`src/rtl/si_channel_arbiter.sv`:
```
// si_channel_arbiter: packet-atomic round-robin merge of NUM_CHANNELS AXI-Stream
// tag streams into one. The output carries the source index (tid) and the
// rollover time (tuser), and is registered through a 2-entry skid buffer.
// Optional build macro SI_CHANNEL_ARBITER_STATS_EN adds per-channel packet
// counters and a grant-stall counter, read through stat_sel/stat_data.

`ifdef SI_CHANNEL_ARBITER_STATS_EN
// Wrapping 32-bit event counter, one per statistic.
module si_channel_arbiter_ctr (
  input  logic        clk,
  input  logic        rst,
  input  logic        inc,
  output logic [31:0] count
);
  // Count events; wraps naturally at 2^32.
  always_ff @(posedge clk or negedge rst)
    if (!rst)     count <= '0;
    else if (inc) count <= count + 32'd1;
endmodule
`endif

module si_channel_arbiter #(
  parameter int NUM_CHANNELS = 4,
  parameter int DATA_WIDTH   = 32,
  parameter int KEEP_WIDTH   = DATA_WIDTH/8,
  parameter int USER_WIDTH   = 32,
  parameter int ID_WIDTH     = (NUM_CHANNELS > 1) ? $clog2(NUM_CHANNELS) : 1
) (
  input  logic                               clk,
  input  logic                               rst,
  input  logic [NUM_CHANNELS-1:0]            enable_mask,
  input  logic [NUM_CHANNELS-1:0]            s_axis_tvalid,
  output logic [NUM_CHANNELS-1:0]            s_axis_tready,
  input  logic [NUM_CHANNELS*DATA_WIDTH-1:0] s_axis_tdata,
  input  logic [NUM_CHANNELS*KEEP_WIDTH-1:0] s_axis_tkeep,
  input  logic [NUM_CHANNELS-1:0]            s_axis_tlast,
  input  logic [NUM_CHANNELS*USER_WIDTH-1:0] s_axis_tuser,
  output logic                               m_axis_tvalid,
  input  logic                               m_axis_tready,
  output logic [DATA_WIDTH-1:0]              m_axis_tdata,
  output logic [KEEP_WIDTH-1:0]              m_axis_tkeep,
  output logic                               m_axis_tlast,
  output logic [USER_WIDTH-1:0]              m_axis_tuser,
  output logic [ID_WIDTH-1:0]                m_axis_tid,
  input  logic [ID_WIDTH:0]                  stat_sel,
  output logic [31:0]                        stat_data
);

  typedef enum logic {IDLE, BUSY} state_t;

  typedef struct packed {
    logic [DATA_WIDTH-1:0] data;
    logic [KEEP_WIDTH-1:0] keep;
    logic                  last;
    logic [USER_WIDTH-1:0] user;
    logic [ID_WIDTH-1:0]   id;
  } beat_t;

  logic [NUM_CHANNELS-1:0][DATA_WIDTH-1:0] s_data;
  logic [NUM_CHANNELS-1:0][KEEP_WIDTH-1:0] s_keep;
  logic [NUM_CHANNELS-1:0][USER_WIDTH-1:0] s_user;

  assign s_data = s_axis_tdata;
  assign s_keep = s_axis_tkeep;
  assign s_user = s_axis_tuser;

  state_t                state, state_nxt;
  logic [ID_WIDTH-1:0]   grant, ptr, pick, ptr_nxt;
  logic                  found, g_valid, push, pop, full;
  beat_t                 in_beat, head;
  beat_t                 mem [2];
  logic                  wr_ptr, rd_ptr;
  logic [1:0]            cnt;
  logic [2*NUM_CHANNELS-1:0] rot;

  // Rotate the candidate set so the search starts at ptr; lowest offset wins.
  always_comb begin
    int sum;
    sum   = 0;
    found = 1'b0;
    pick  = '0;
    rot   = {s_axis_tvalid & enable_mask, s_axis_tvalid & enable_mask} >> ptr;
    for (int k = NUM_CHANNELS-1; k >= 0; k--) begin
      if (rot[k]) begin
        found = 1'b1;
        sum   = int'(ptr) + k;
        if (sum >= NUM_CHANNELS) sum = sum - NUM_CHANNELS;
        pick  = ID_WIDTH'(sum);
      end
    end
  end

  // Mux the granted channel's beat onto the skid-buffer write port.
  always_comb begin
    in_beat = '0;
    g_valid = 1'b0;
    for (int i = 0; i < NUM_CHANNELS; i++) begin
      if (int'(grant) == i) begin
        g_valid      = s_axis_tvalid[i];
        in_beat.data = s_data[i];
        in_beat.keep = s_keep[i];
        in_beat.last = s_axis_tlast[i];
        in_beat.user = s_user[i];
      end
    end
    in_beat.id = grant;
  end

  assign full    = (cnt == 2'd2);
  assign push    = (state == BUSY) && g_valid && !full;
  assign pop     = m_axis_tvalid && m_axis_tready;
  assign ptr_nxt = (int'(grant) == NUM_CHANNELS-1) ? '0 : grant + ID_WIDTH'(1);

  // FSM state register plus the grant and round-robin pointer it owns.
  always_ff @(posedge clk or negedge rst) begin
    if (!rst) begin
      state <= IDLE;
      grant <= '0;
      ptr   <= '0;
    end else begin
      state <= state_nxt;
      if (state == IDLE && found) grant <= pick;
      if (push && in_beat.last)   ptr   <= ptr_nxt;
    end
  end

  // Next state: grant on any candidate, release only on the accepted tlast beat.
  always_comb begin
    state_nxt = state;
    case (state)
      IDLE: if (found)                 state_nxt = BUSY;
      BUSY: if (push && in_beat.last)  state_nxt = IDLE;
      default:                         state_nxt = IDLE;
    endcase
  end

  // Outputs: only the granted channel sees ready, and only while there is room.
  always_comb begin
    s_axis_tready = '0;
    for (int i = 0; i < NUM_CHANNELS; i++)
      s_axis_tready[i] = (state == BUSY) && (int'(grant) == i) && !full;
  end

  // Two-entry skid FIFO; ready never depends on m_axis_tready combinationally.
  always_ff @(posedge clk or negedge rst) begin
    if (!rst) begin
      mem[0] <= '0;
      mem[1] <= '0;
      wr_ptr <= 1'b0;
      rd_ptr <= 1'b0;
      cnt    <= 2'd0;
    end else begin
      if (push) begin
        mem[wr_ptr] <= in_beat;
        wr_ptr      <= !wr_ptr;
      end
      if (pop) rd_ptr <= !rd_ptr;
      if (push && !pop)      cnt <= cnt + 2'd1;
      else if (pop && !push) cnt <= cnt - 2'd1;
    end
  end

  assign head          = mem[rd_ptr];
  assign m_axis_tvalid = (cnt != 2'd0);
  assign m_axis_tdata  = head.data;
  assign m_axis_tkeep  = head.keep;
  assign m_axis_tlast  = head.last;
  assign m_axis_tuser  = head.user;
  assign m_axis_tid    = head.id;

`ifdef SI_CHANNEL_ARBITER_STATS_EN
  logic [NUM_CHANNELS-1:0][31:0] pkt_cnt;
  logic [31:0]                   stall_cnt, sel_val;
  logic                          stall_inc;

  genvar gi;
  generate
    for (gi = 0; gi < NUM_CHANNELS; gi++) begin : g_pkt
      si_channel_arbiter_ctr u_ctr (
        .clk   (clk),
        .rst   (rst),
        .inc   (pop && m_axis_tlast && (m_axis_tid == ID_WIDTH'(gi))),
        .count (pkt_cnt[gi])
      );
    end
  endgenerate

  assign stall_inc = (state == BUSY) && !g_valid;

  si_channel_arbiter_ctr u_stall_ctr (
    .clk   (clk),
    .rst   (rst),
    .inc   (stall_inc),
    .count (stall_cnt)
  );

  // Readback select: packet counters, then the stall counter, else zero.
  always_comb begin
    sel_val = '0;
    for (int i = 0; i < NUM_CHANNELS; i++)
      if (int'(stat_sel) == i) sel_val = pkt_cnt[i];
    if (int'(stat_sel) == NUM_CHANNELS) sel_val = stall_cnt;
  end

  // Registered readback, one cycle of latency.
  always_ff @(posedge clk or negedge rst)
    if (!rst) stat_data <= '0;
    else      stat_data <= sel_val;
`else
  logic unused_stat_sel;
  assign unused_stat_sel = ^stat_sel;
  assign stat_data       = '0;
`endif

endmodule
```
`config.mk`:
```
export PLATFORM = ihp-sg13g2
export DESIGN_NAME = si_channel_arbiter
export DESIGN_NICKNAME = d
export VERILOG_FILES = /design/src/rtl/si_channel_arbiter.sv
export SDC_FILE = /design/constraint.sdc
export NUM_CORES = 1
export LEC_CHECK = 0
export BUFFER_PORTS_ARGS = -buffer_cell sg13g2_buf_2
export CAP_MARGIN = 20
export CELL_PAD_IN_SITES_DETAIL_PLACEMENT = 1
export CELL_PAD_IN_SITES_GLOBAL_PLACEMENT = 1
export CORE_ASPECT_RATIO = 1.2
export CORE_MARGIN = 30
export CORE_UTILIZATION = 37
export DETAILED_ROUTE_END_ITERATION = 10
export HOLD_SLACK_MARGIN = 0.02
export PLACE_DENSITY = 0.87
export SETUP_SLACK_MARGIN = 0.5
export SLEW_MARGIN = 25
export SYNTH_ARGS = -nofsm -noshare
export SYNTH_HDL_FRONTEND = slang
export SYNTH_HIERARCHICAL = 1
export SYNTH_SLANG_ARGS = --single-unit
```
`constraint.sdc`:
```
create_clock -name clk -period 1.3 [get_ports clk]
set_clock_uncertainty 0.1 [all_clocks]
set_input_delay 0.195 -clock clk [delete_from_list [all_inputs] [get_ports clk]]
set_output_delay 0.195 -clock clk [all_outputs]
set_load 0.05 [all_outputs]
```
# [After elaboration in Yosys (flattened, before gate mapping)]
# Index checks and enable logic that the tools add are counted.
[word_totals] ff_bits=151 input_bits=290 elab_cells=98
[classes] n_addsub=10 magnitude_cmp=7 n_eq_ne=4 shifts=1 mux=32 bitwise_logic=4 n_reduce_logical=24
[ops] cell="2-to-1 mux 71 bit" n=4
[ops] cell="2-to-1 mux 69 bit" n=4
[ops] cell="bitwise mux 142 bit" n=1
[ops] cell="demux 71 bit (select 1 bit)" n=1
[ops] cell="2-to-1 mux 2 bit" n=11
[ops] cell="logical AND 1 bit" n=16
[ops] cell="2-to-1 mux 1 bit" n=10
[ops] cell="subtractor 2 x 1 -> 2 bit (second input constant)" n=5
[ops] cell="greater-or-equal comparator 3 bit (second input constant)" n=3
[ops] cell="right shift 8 x 2 -> 4 bit" n=1
[ops] cell="adder 2 x 2 -> 3 bit (second input constant)" n=2
[ops] cell="== test 2 bit (second input constant)" n=3
[ops] cell="zero test 1 bit" n=5
[ops] cell="adder 2 x 1 -> 2 bit (second input constant)" n=2
[ops] cell="bitwise AND 4 bit" n=1
[ops] cell="greater-or-equal comparator 2 bit (second input constant)" n=2
[ops] cell="NOT 1 -> 2 bit" n=2
[ops] cell="nonzero test 2 bit" n=2
[ops] cell="adder 2 x 1 -> 3 bit (second input constant)" n=1
[ops] cell="greater-or-equal comparator 2 x 3 -> 1 bit (second input constant)" n=1
[ops] cell="== test 2 x 1 -> 1 bit (second input constant)" n=1
[ops] cell="zero test 2 bit" n=1
[ops] cell="less-than comparator 2 x 1 -> 1 bit (second input constant)" n=1
[ops] cell="case mux 1 bit (2 select lines)" n=1
[ops] cell="NOT 1 bit" n=1

# [Longest topological paths before layout]
# Gate-level depths: netlist of run 1.
[logic_depth] word_depth=11 mapped_depth=9

# [Worst setup path before layout of run 1]
# No wires, ideal clock.
[synth_timing] path_type="reg2out" startpoint="register grant[0]" endpoint="output port s_axis_tready[1]" t_arrival_ps=1198 path_slack_ps=-193 stages_incl_launch_ff=6 path_buffers=3 cell_sequence="dfrbpq_1 -> buf_2 -> buf_4 -> buf_2 -> inv_1 -> nor3_1"
[synth_via] elab_chain_len=3
[synth_lines] item="from (decl)" line="68" rtl="logic [ID_WIDTH-1:0] grant, ptr, pick, ptr_nxt;"
[synth_lines] item="from (signal assigned)" line="122" rtl="if (state == IDLE && found) grant <= pick;"
[synth_lines] item="== test 2 bit" line="141" rtl="s_axis_tready[i] = (state == BUSY) && (int'(grant) == i) && !full;"
[synth_lines] item="logical AND 1 bit (2 in series)" line="141"
[synth_lines] item="to (decl)" line="33" rtl="output logic [NUM_CHANNELS-1:0] s_axis_tready,"
# No other way between the ends.

# [Worst setup path after layout of run 1]
[layout_timing] startpoint="register rd_ptr" endpoint="output port m_axis_tkeep[1]"
[layout_via] elab_chain_len=4
[layout_lines] item="from (decl)" line="72" rtl="logic wr_ptr, rd_ptr;"
[layout_lines] item="from (signal assigned)" line="157" rtl="if (pop) rd_ptr <= !rd_ptr;"
[layout_lines] item="NOT 1 -> 2 bit (not written as such)" line="163" rtl="assign head = mem[rd_ptr];"
[layout_lines] item="2-to-1 mux 71 bit (not written as such) (3 in series)" line="163"
[layout_lines] item="to (decl)" line="41" rtl="output logic [KEEP_WIDTH-1:0] m_axis_tkeep,"
# No other way between the ends. The select of a mux whose other input is x is not followed.

==> results of run 1 <==
## metrics by stage
stage / hold WS, ns / cells / TNS (ns)
CTS: 0.06725 / 1083 / -6.671
global placement: 0.1741 / 1000 / -0.07110
floorplan: 0.1630 / 605 / 0
detailed placement: 0.1770 / 1002 / -0.2359
finish: 0.09383 / 1099 / -9.250
global route: 0.06814 / 1099 / -22.80
## cell families (layout without fill, tap and decap cells)
kind of cell | count (synthesis) | in the layout | share of synthesized area
buf+inv | 81 | 575 | 0.06125
mux | 283 | 283 | 0.4232
compound gates | 21 | 21 | 0.01316
xor+xnor | 5 | 5 | 0.004703
other cells | 1 | 32 | 0.0004703
flops | 151 | 151 | 0.4793
simple gates | 32 | 32 | 0.01787
## worst reg2reg max path, delay by kind of cell (launching register included)
kind | cells | stage delay (ns)
compound gates | 2 | 0.23
buf+inv | 5 | 0.40
flops | 1 | 0.21
mux | 1 | 0.15
simple gates | 1 | 0.13
## power by group through the flow
| stage | logic (mW) | clock network [mW] | registers, mW |
|---|---|---|---|
| floorplan | 11.7 | 0 | 10.2 |
| global placement | 13.9 | 0 | 10.4 |
| detailed placement | 14.2 | 0 | 10.5 |
| CTS | 18.2 | 5.33 | 10.5 |
| global route | 20.5 | 5.58 | 10.7 |
| finish | 19.7 | 5.31 | 10.5 |
## worst max-delay path by stage
stage                    startpoint                   end  slack (ns)  cells past startpoint
2_1_floorplan  grant[1]$_DFFE_PN0P_  mem[105]$_DFFE_PN0P_        0.02                      8
3_3_place_gp       s_axis_tvalid[3]  mem[109]$_DFFE_PN0P_      -0.006                      7
3_5_place_dp       s_axis_tvalid[3]   mem[91]$_DFFE_PN0P_       -0.03                      7
4_1_cts          rd_ptr$_DFFE_PN0P_       m_axis_tkeep[2]       -0.14                      5
5_1_grt        grant[0]$_DFFE_PN0P_      s_axis_tready[1]       -0.19                      6
6_report         rd_ptr$_DFFE_PN0P_       m_axis_tkeep[1]       -0.11                      5
## routing by layer
metal | wire length (um) | vias up | part of all wire
Metal2 | 27980 | 3219 | 0.56
Metal4 | 1283 | 0 | 0.026
Metal1 | - | 3365 | -
Metal3 | 20430 | 129 | 0.41
Metal5 | 0 | - | 0
## cell type report
type | count | area share
Clock buffer | 49 | 0.06176
Clock inverter | 9 | 0.002011
Inverter | 4 | 0.002384
Multi-Input combinational cell | 341 | 0.2984
Sequential cell | 151 | 0.3042
Tie cell | 32 | 0.009536
Timing Repair Buffer | 513 | 0.3217
## what timing repair did
item                                    CTS  global route
hold buffers                              1             0
endpoints found under the setup margin  227           227
cloned                                    0             0
setup buffers                            22            16
gates resized for setup                 251            68
endpoints found under the hold margin     3             0
pin swaps                                12            11
## flip-flops by register name (all words and copies together) (netlist names)
register and cells:
ptr 2, mem 142, grant 2, state 1
rd_ptr 1, wr_ptr 1, cnt 2
## cell usage in the layout, fill, tap and decap left out, drive strengths merged
master       count
a21o             1
a21oi            3
a22oi            5
and2             5
and3             1
buf            561
dfrbpq         151
dlygate4sd3      1
inv             13
mux2           213
mux4            70
nand2           11
nand2b           3
nand3            2
nand3b           1
nor2             3
nor3             3
o21ai           12
or2              2
or3              1
tielo           32
xnor2            5
==> impl_metrics.json, run 1 <==
{
  "outcome": "complete, but fails checks",
  "failed_checks": "fanout limit, setup timing",
  "wl_per_cell_um": 45.22,
  "synth_cell_type_count": 25,
  "cts_tree": "built",
  "crit_slowest_cell": "dfrbpq_2",
  "synth_top_area_cell": "dfrbpq_1",
  "seq_area_frac_synth": 0.4793,
  "top_usage_layer": "Metal2",
  "final_area_um2": 24350,
  "drc": 0,
  "synth.top_cell.area_share": 0.4793,
  "coreArea_um2": 41430,
  "sw_frac_of_total": 0.2950,
  "syn_area_um2": 15430,
  "path_clk_slew_ns": 0.03,
  "insertion_delay_ns": 0.37,
  "use_metal3": 0.1324,
  "die-area_um2": 69920,
  "multiInputGateArea_um2": 7268,
  "drt_iter0_drc": 280,
  "dr_total_vias": 6713,
  "regArea_um2": 7408,
  "synth_most_common_cell": "mux2_1",
  "worstPathCellList": "buf_8, buf_16, buf_16, mux2_2, buf_8",
  "drv_fanout": 1,
  "final_antenna_net_count": 0,
  "p_per_area_nw_per_um2": 1462,
  "grtUsagemetal4": 0,
  "grt_pass1_vias": 7396,
  "tap_cells": 0,
  "grt_pass1_wl_um": 66900,
  "drv_cap": 0,
  "worst_pin_slew_ns": 0.2573,
  "placed_cell_area_um2": 19540,
  "overflow": 0,
  "worst_setup_path_start_kind": "flip-flop",
  "crit_arrival_ns": 1.12,
  "timing.rr.start": "grant[0]$_DFFE_PN0P_",
  "ys_ff_latch": 151,
  "finalMaxSlewViolations": 0,
  "fin_crit_ns": 1.412,
  "row_count": 59,
  "final_hold_viol_count": 0,
  "comb_power_share": 0.554,
  "critical-path-max-stage-delay_ns": 0.20,
  "htreeDepth": 5,
  "synth_area_per_cell_um2": 26.89,
  "synth_common_cells": "213 x mux2_1, 151 x dfrbpq_1, 70 x mux4_1",
  "post_route_cells_drive_above_1_share": 0.5523,
  "syn-instance-count": 574,
  "ys.flop_type": "dfrbpq_1",
  "final_util": 0.5879,
  "worstSetupEndpointType": "output port",
  "fillers": 2287,
  "worstHoldPathCells": 3,
  "die_h_um": 283.7,
  "use_metal2": 0.2310,
  "clock_path_buffers": 3,
  "fmax_ghz": 0.7081,
  "power_mw": 35.60,
  "p_sw_mw": 10.50,
  "p_int_mw": 25.10,
  "cts.sinks": 151,
  "power_frac_seq": 0.296,
  "final_nets": 1382,
  "gp_congestion": 0.6152,
  "peakVddDrop_v": 0.01704,
  "crit_required_ns": 1.00,
  "routed_wl_um": 49700,
  "hpwl_um": 38060,
  "path_max_fanout": 8,
  "clockPowerShare": 0.149,
  "grt_max_degree": 17,
  "postLayoutSetupSlackWorst_ns": -0.1123,
  "hold_class": "primary input to flip-flop",
  "setup_viol": 219,
  "drtPass1Iterations": 4,
  "fp.dieW_um": 246.4,
  "port_buffers": 362,
  "rsz0062_at_grt": "true",
  "syn_to_final_growth_pct": 57.81,
  "finalCritPeriodShare": 1.086,
  "start_util": 0.3725,
  "crit_family": "buffers and inverters",
  "gr-usage-all-layers": 0.08818,
  "crit_buf_inv": 4,
  "io_pins": 398,
  "antenna_cells": 0,
  "clk_root_buffer_cell": "buf_8",
  "worstRegToRegCells": 9,
  "critPathKind": "flip-flop to output port",
  "antenna_found_initial": 0,
  "dpl_worst_slack_ns": -0.02519,
  "via_per_inst": 6.108,
  "hold_start": "s_axis_tuser[32]",
  "synth-warning-count": 3,
  "max-slew-margin-rel": 0.8974,
  "p_leak_nw": 1258,
  "rrSetupSlack_ns": -0.06,
  "synth_area_leaders": "dfrbpq_1 48%, mux2_1 25%, mux4_1 17%, buf_1 2.4%, buf_16 2.4%",
  "timing.rr.end": "cnt[1]$_DFFE_PN0P_",
  "hold_end": "mem[73]$_DFFE_PN0P_",
  "numCtsBuffers": 49
}
(Power assumes the default switching activity.)
==> inputs of run 2 (changes only) <==
CORE_ASPECT_RATIO = default   (was 1.2)
PLACE_DENSITY = 0.77   (was 0.87)
==> impl_metrics.json, run 2 (same netlist as run 1, synthesis figures left out) <==
{
  "outcome": "complete, but fails checks",
  "failed_checks": "fanout limit, setup timing",
  "setup_viol": 218,
  "path_clk_slew_ns": 0.02,
  "finalCritPeriodShare": 1.084,
  "worstSetupEndpointType": "flip-flop",
  "postLayoutSetupSlackWorst_ns": -0.1090,
  "worst_setup_path_start_kind": "flip-flop",
  "mostFrequentLayoutCell": "buf_2",
  "routed_wl_um": 47310,
  "via_per_inst": 5.821,
  "top_register": "mem",
  "final_nets": 1382,
  "final_antenna_net_count": 0,
  "hold_class": "primary input to asynchronous set/reset pin",
  "crit_required_ns": 1.44,
  "die_h_um": 264.2,
  "insertion_delay_ns": 0.36,
  "p_leak_nw": 1223,
  "antenna_found_initial": 0,
  "drc": 0,
  "peakVddDrop_v": 0.02362,
  "drv_cap": 0,
  "worst_pin_slew_ns": 0.2293,
  "gp_congestion": 0.6256,
  "numCtsBuffers": 49,
  "tap_cells": 0,
  "clock_path_buffers": 3,
  "start_util": 0.3785,
  "p_per_area_nw_per_um2": 1456,
  "fp.dieW_um": 264.2,
  "drv_fanout": 1,
  "final_util": 0.5947,
  "overflow": 0,
  "row_count": 53,
  "crit_arrival_ns": 1.55,
  "drt_iter0_drc": 303,
  "fin_tns_setup_ns": -12.81,
  "grt_pass1_wl_um": 64210,
  "antenna_cells": 0,
  "rsz0062_at_grt": "true",
  "hpwl_um": 38020,
  "grt_max_degree": 17,
  "post_route_cells_drive_above_1_share": 0.5487,
  "die-area_um2": 69820,
  "fillers": 2263,
  "syn_to_final_growth_pct": 57.11,
  "final_cell_mix": "298 x buf_2, 143 x dfrbpq_1, 142 x mux2_1",
  "gr-usage-all-layers": 0.08484,
  "largest_register_ffs": 142,
  "finalMaxSlewViolations": 0,
  "cts.sinks": 151,
  "drtPass1Iterations": 4,
  "fmax_ghz": 0.7097,
  "final_hold_viol_count": 0,
  "fin_crit_ns": 1.409,
  "port_buffers": 362,
  "coreArea_um2": 40770,
  "wl_per_cell_um": 43.05,
  "io_pins": 398,
  "grt_pass1_vias": 7297,
  "max-slew-margin-rel": 0.9085,
  "path_max_fanout": 5,
  "clk_root_buffer_cell": "buf_8",
  "cts_tree": "built",
  "dr_total_vias": 6397,
  "critPathKind": "flip-flop to flip-flop",
  "htreeDepth": 5
}
run 2: changes by cell type in the layout (fill, tap and decap cells not counted), moves of 2 or more:
cell      change
buf_16        -7
buf_8        +13
buf_4         -2
buf_1         +6
dfrbpq_2      +2
buf_2        -10
dfrbpq_1      -2
run 2: power breakdown:
| part | switching, mW | internal, mW |
|---|---|---|
| combinational | 7.79 | 11.7 |
| sequential | 0.865 | 9.65 |
| clock | 1.62 | 3.66 |
run 2: through the flow:
stage / setup WS [ns] / area [um2] / cells / power (mW) / hold WS [ns]
2_1_floorplan: 0.02017 / 16540 / 605 / 21.87 / 0.1630
3_3_place_gp: -0.04579 / 19510 / 1003 / 24.30 / 0.1767
3_5_place_dp: -0.08279 / 19510 / 1003 / 24.53 / 0.1810
4_1_cts: -0.1117 / 23260 / 1086 / 33.50 / 0.07655
5_1_grt: -0.1773 / 24250 / 1099 / 36.64 / 0.07326
6_report: -0.1090 / 24250 / 1099 / 35.30 / 0.08060
run 2: final timing paths:
kind	from	slack, ns	end	cells past startpoint
max in group asynchronous	rst	0.65	mem[45]$_DFFE_PN0P_	3
hold / removal	rst	0.08	grant[0]$_DFFE_PN0P_	2
setup / recovery	grant[1]$_DFFE_PN0P_	-0.11	mem[140]$_DFFE_PN0P_	7
hold reg to reg	mem[71]$_DFFE_PN0P_	0.19	mem[71]$_DFFE_PN0P_	2
setup reg to reg	grant[1]$_DFFE_PN0P_	-0.11	mem[140]$_DFFE_PN0P_	7
min in group clk	s_axis_tuser[51]	0.10	mem[21]$_DFFE_PN0P_	3
run 2: worst max-delay path, stage by stage, from the launching register on:
cell      delay (ns)
dfrbpq_2        0.20
mux4_1          0.25
nand3_1         0.13
or2_2           0.22
buf_1           0.10
buf_2           0.08
buf_8           0.08
mux2_1          0.13
run 2: final cells by class:
| class | count | area, um2 | area share |
|---|---|---|---|
| tie | 32 | 232.2 | 0.009578 |
| sequential | 151 | 7412 | 0.3057 |
| multi-input combinational | 341 | 7270 | 0.2998 |
| clock inverter | 9 | 48.99 | 0.002020 |
| timing repair buffer | 513 | 7747 | 0.3195 |
| clock buffer | 49 | 1504 | 0.06203 |
| inverter | 4 | 32.66 | 0.001347 |
run 2: per-layer routing:
| metal | global-route usage | vias up | routed length [um] |
|---|---|---|---|
| Metal4 | 0 | 0 | 502 |
| Metal1 | - | 3364 | - |
| Metal3 | 0.1420 | 55 | 21310 |
| Metal2 | 0.2032 | 2978 | 25510 |
| Metal5 | 0 | - | 0 |
run 2: what timing repair did:
item | CTS | global route
hold endpoints to repair | 3 | 0
hold buffers | 1 | 0
setup buffers | 24 | 13
endpoints found under the setup margin | 227 | 227
gates resized for setup | 247 | 78
pin swaps | 13 | 13
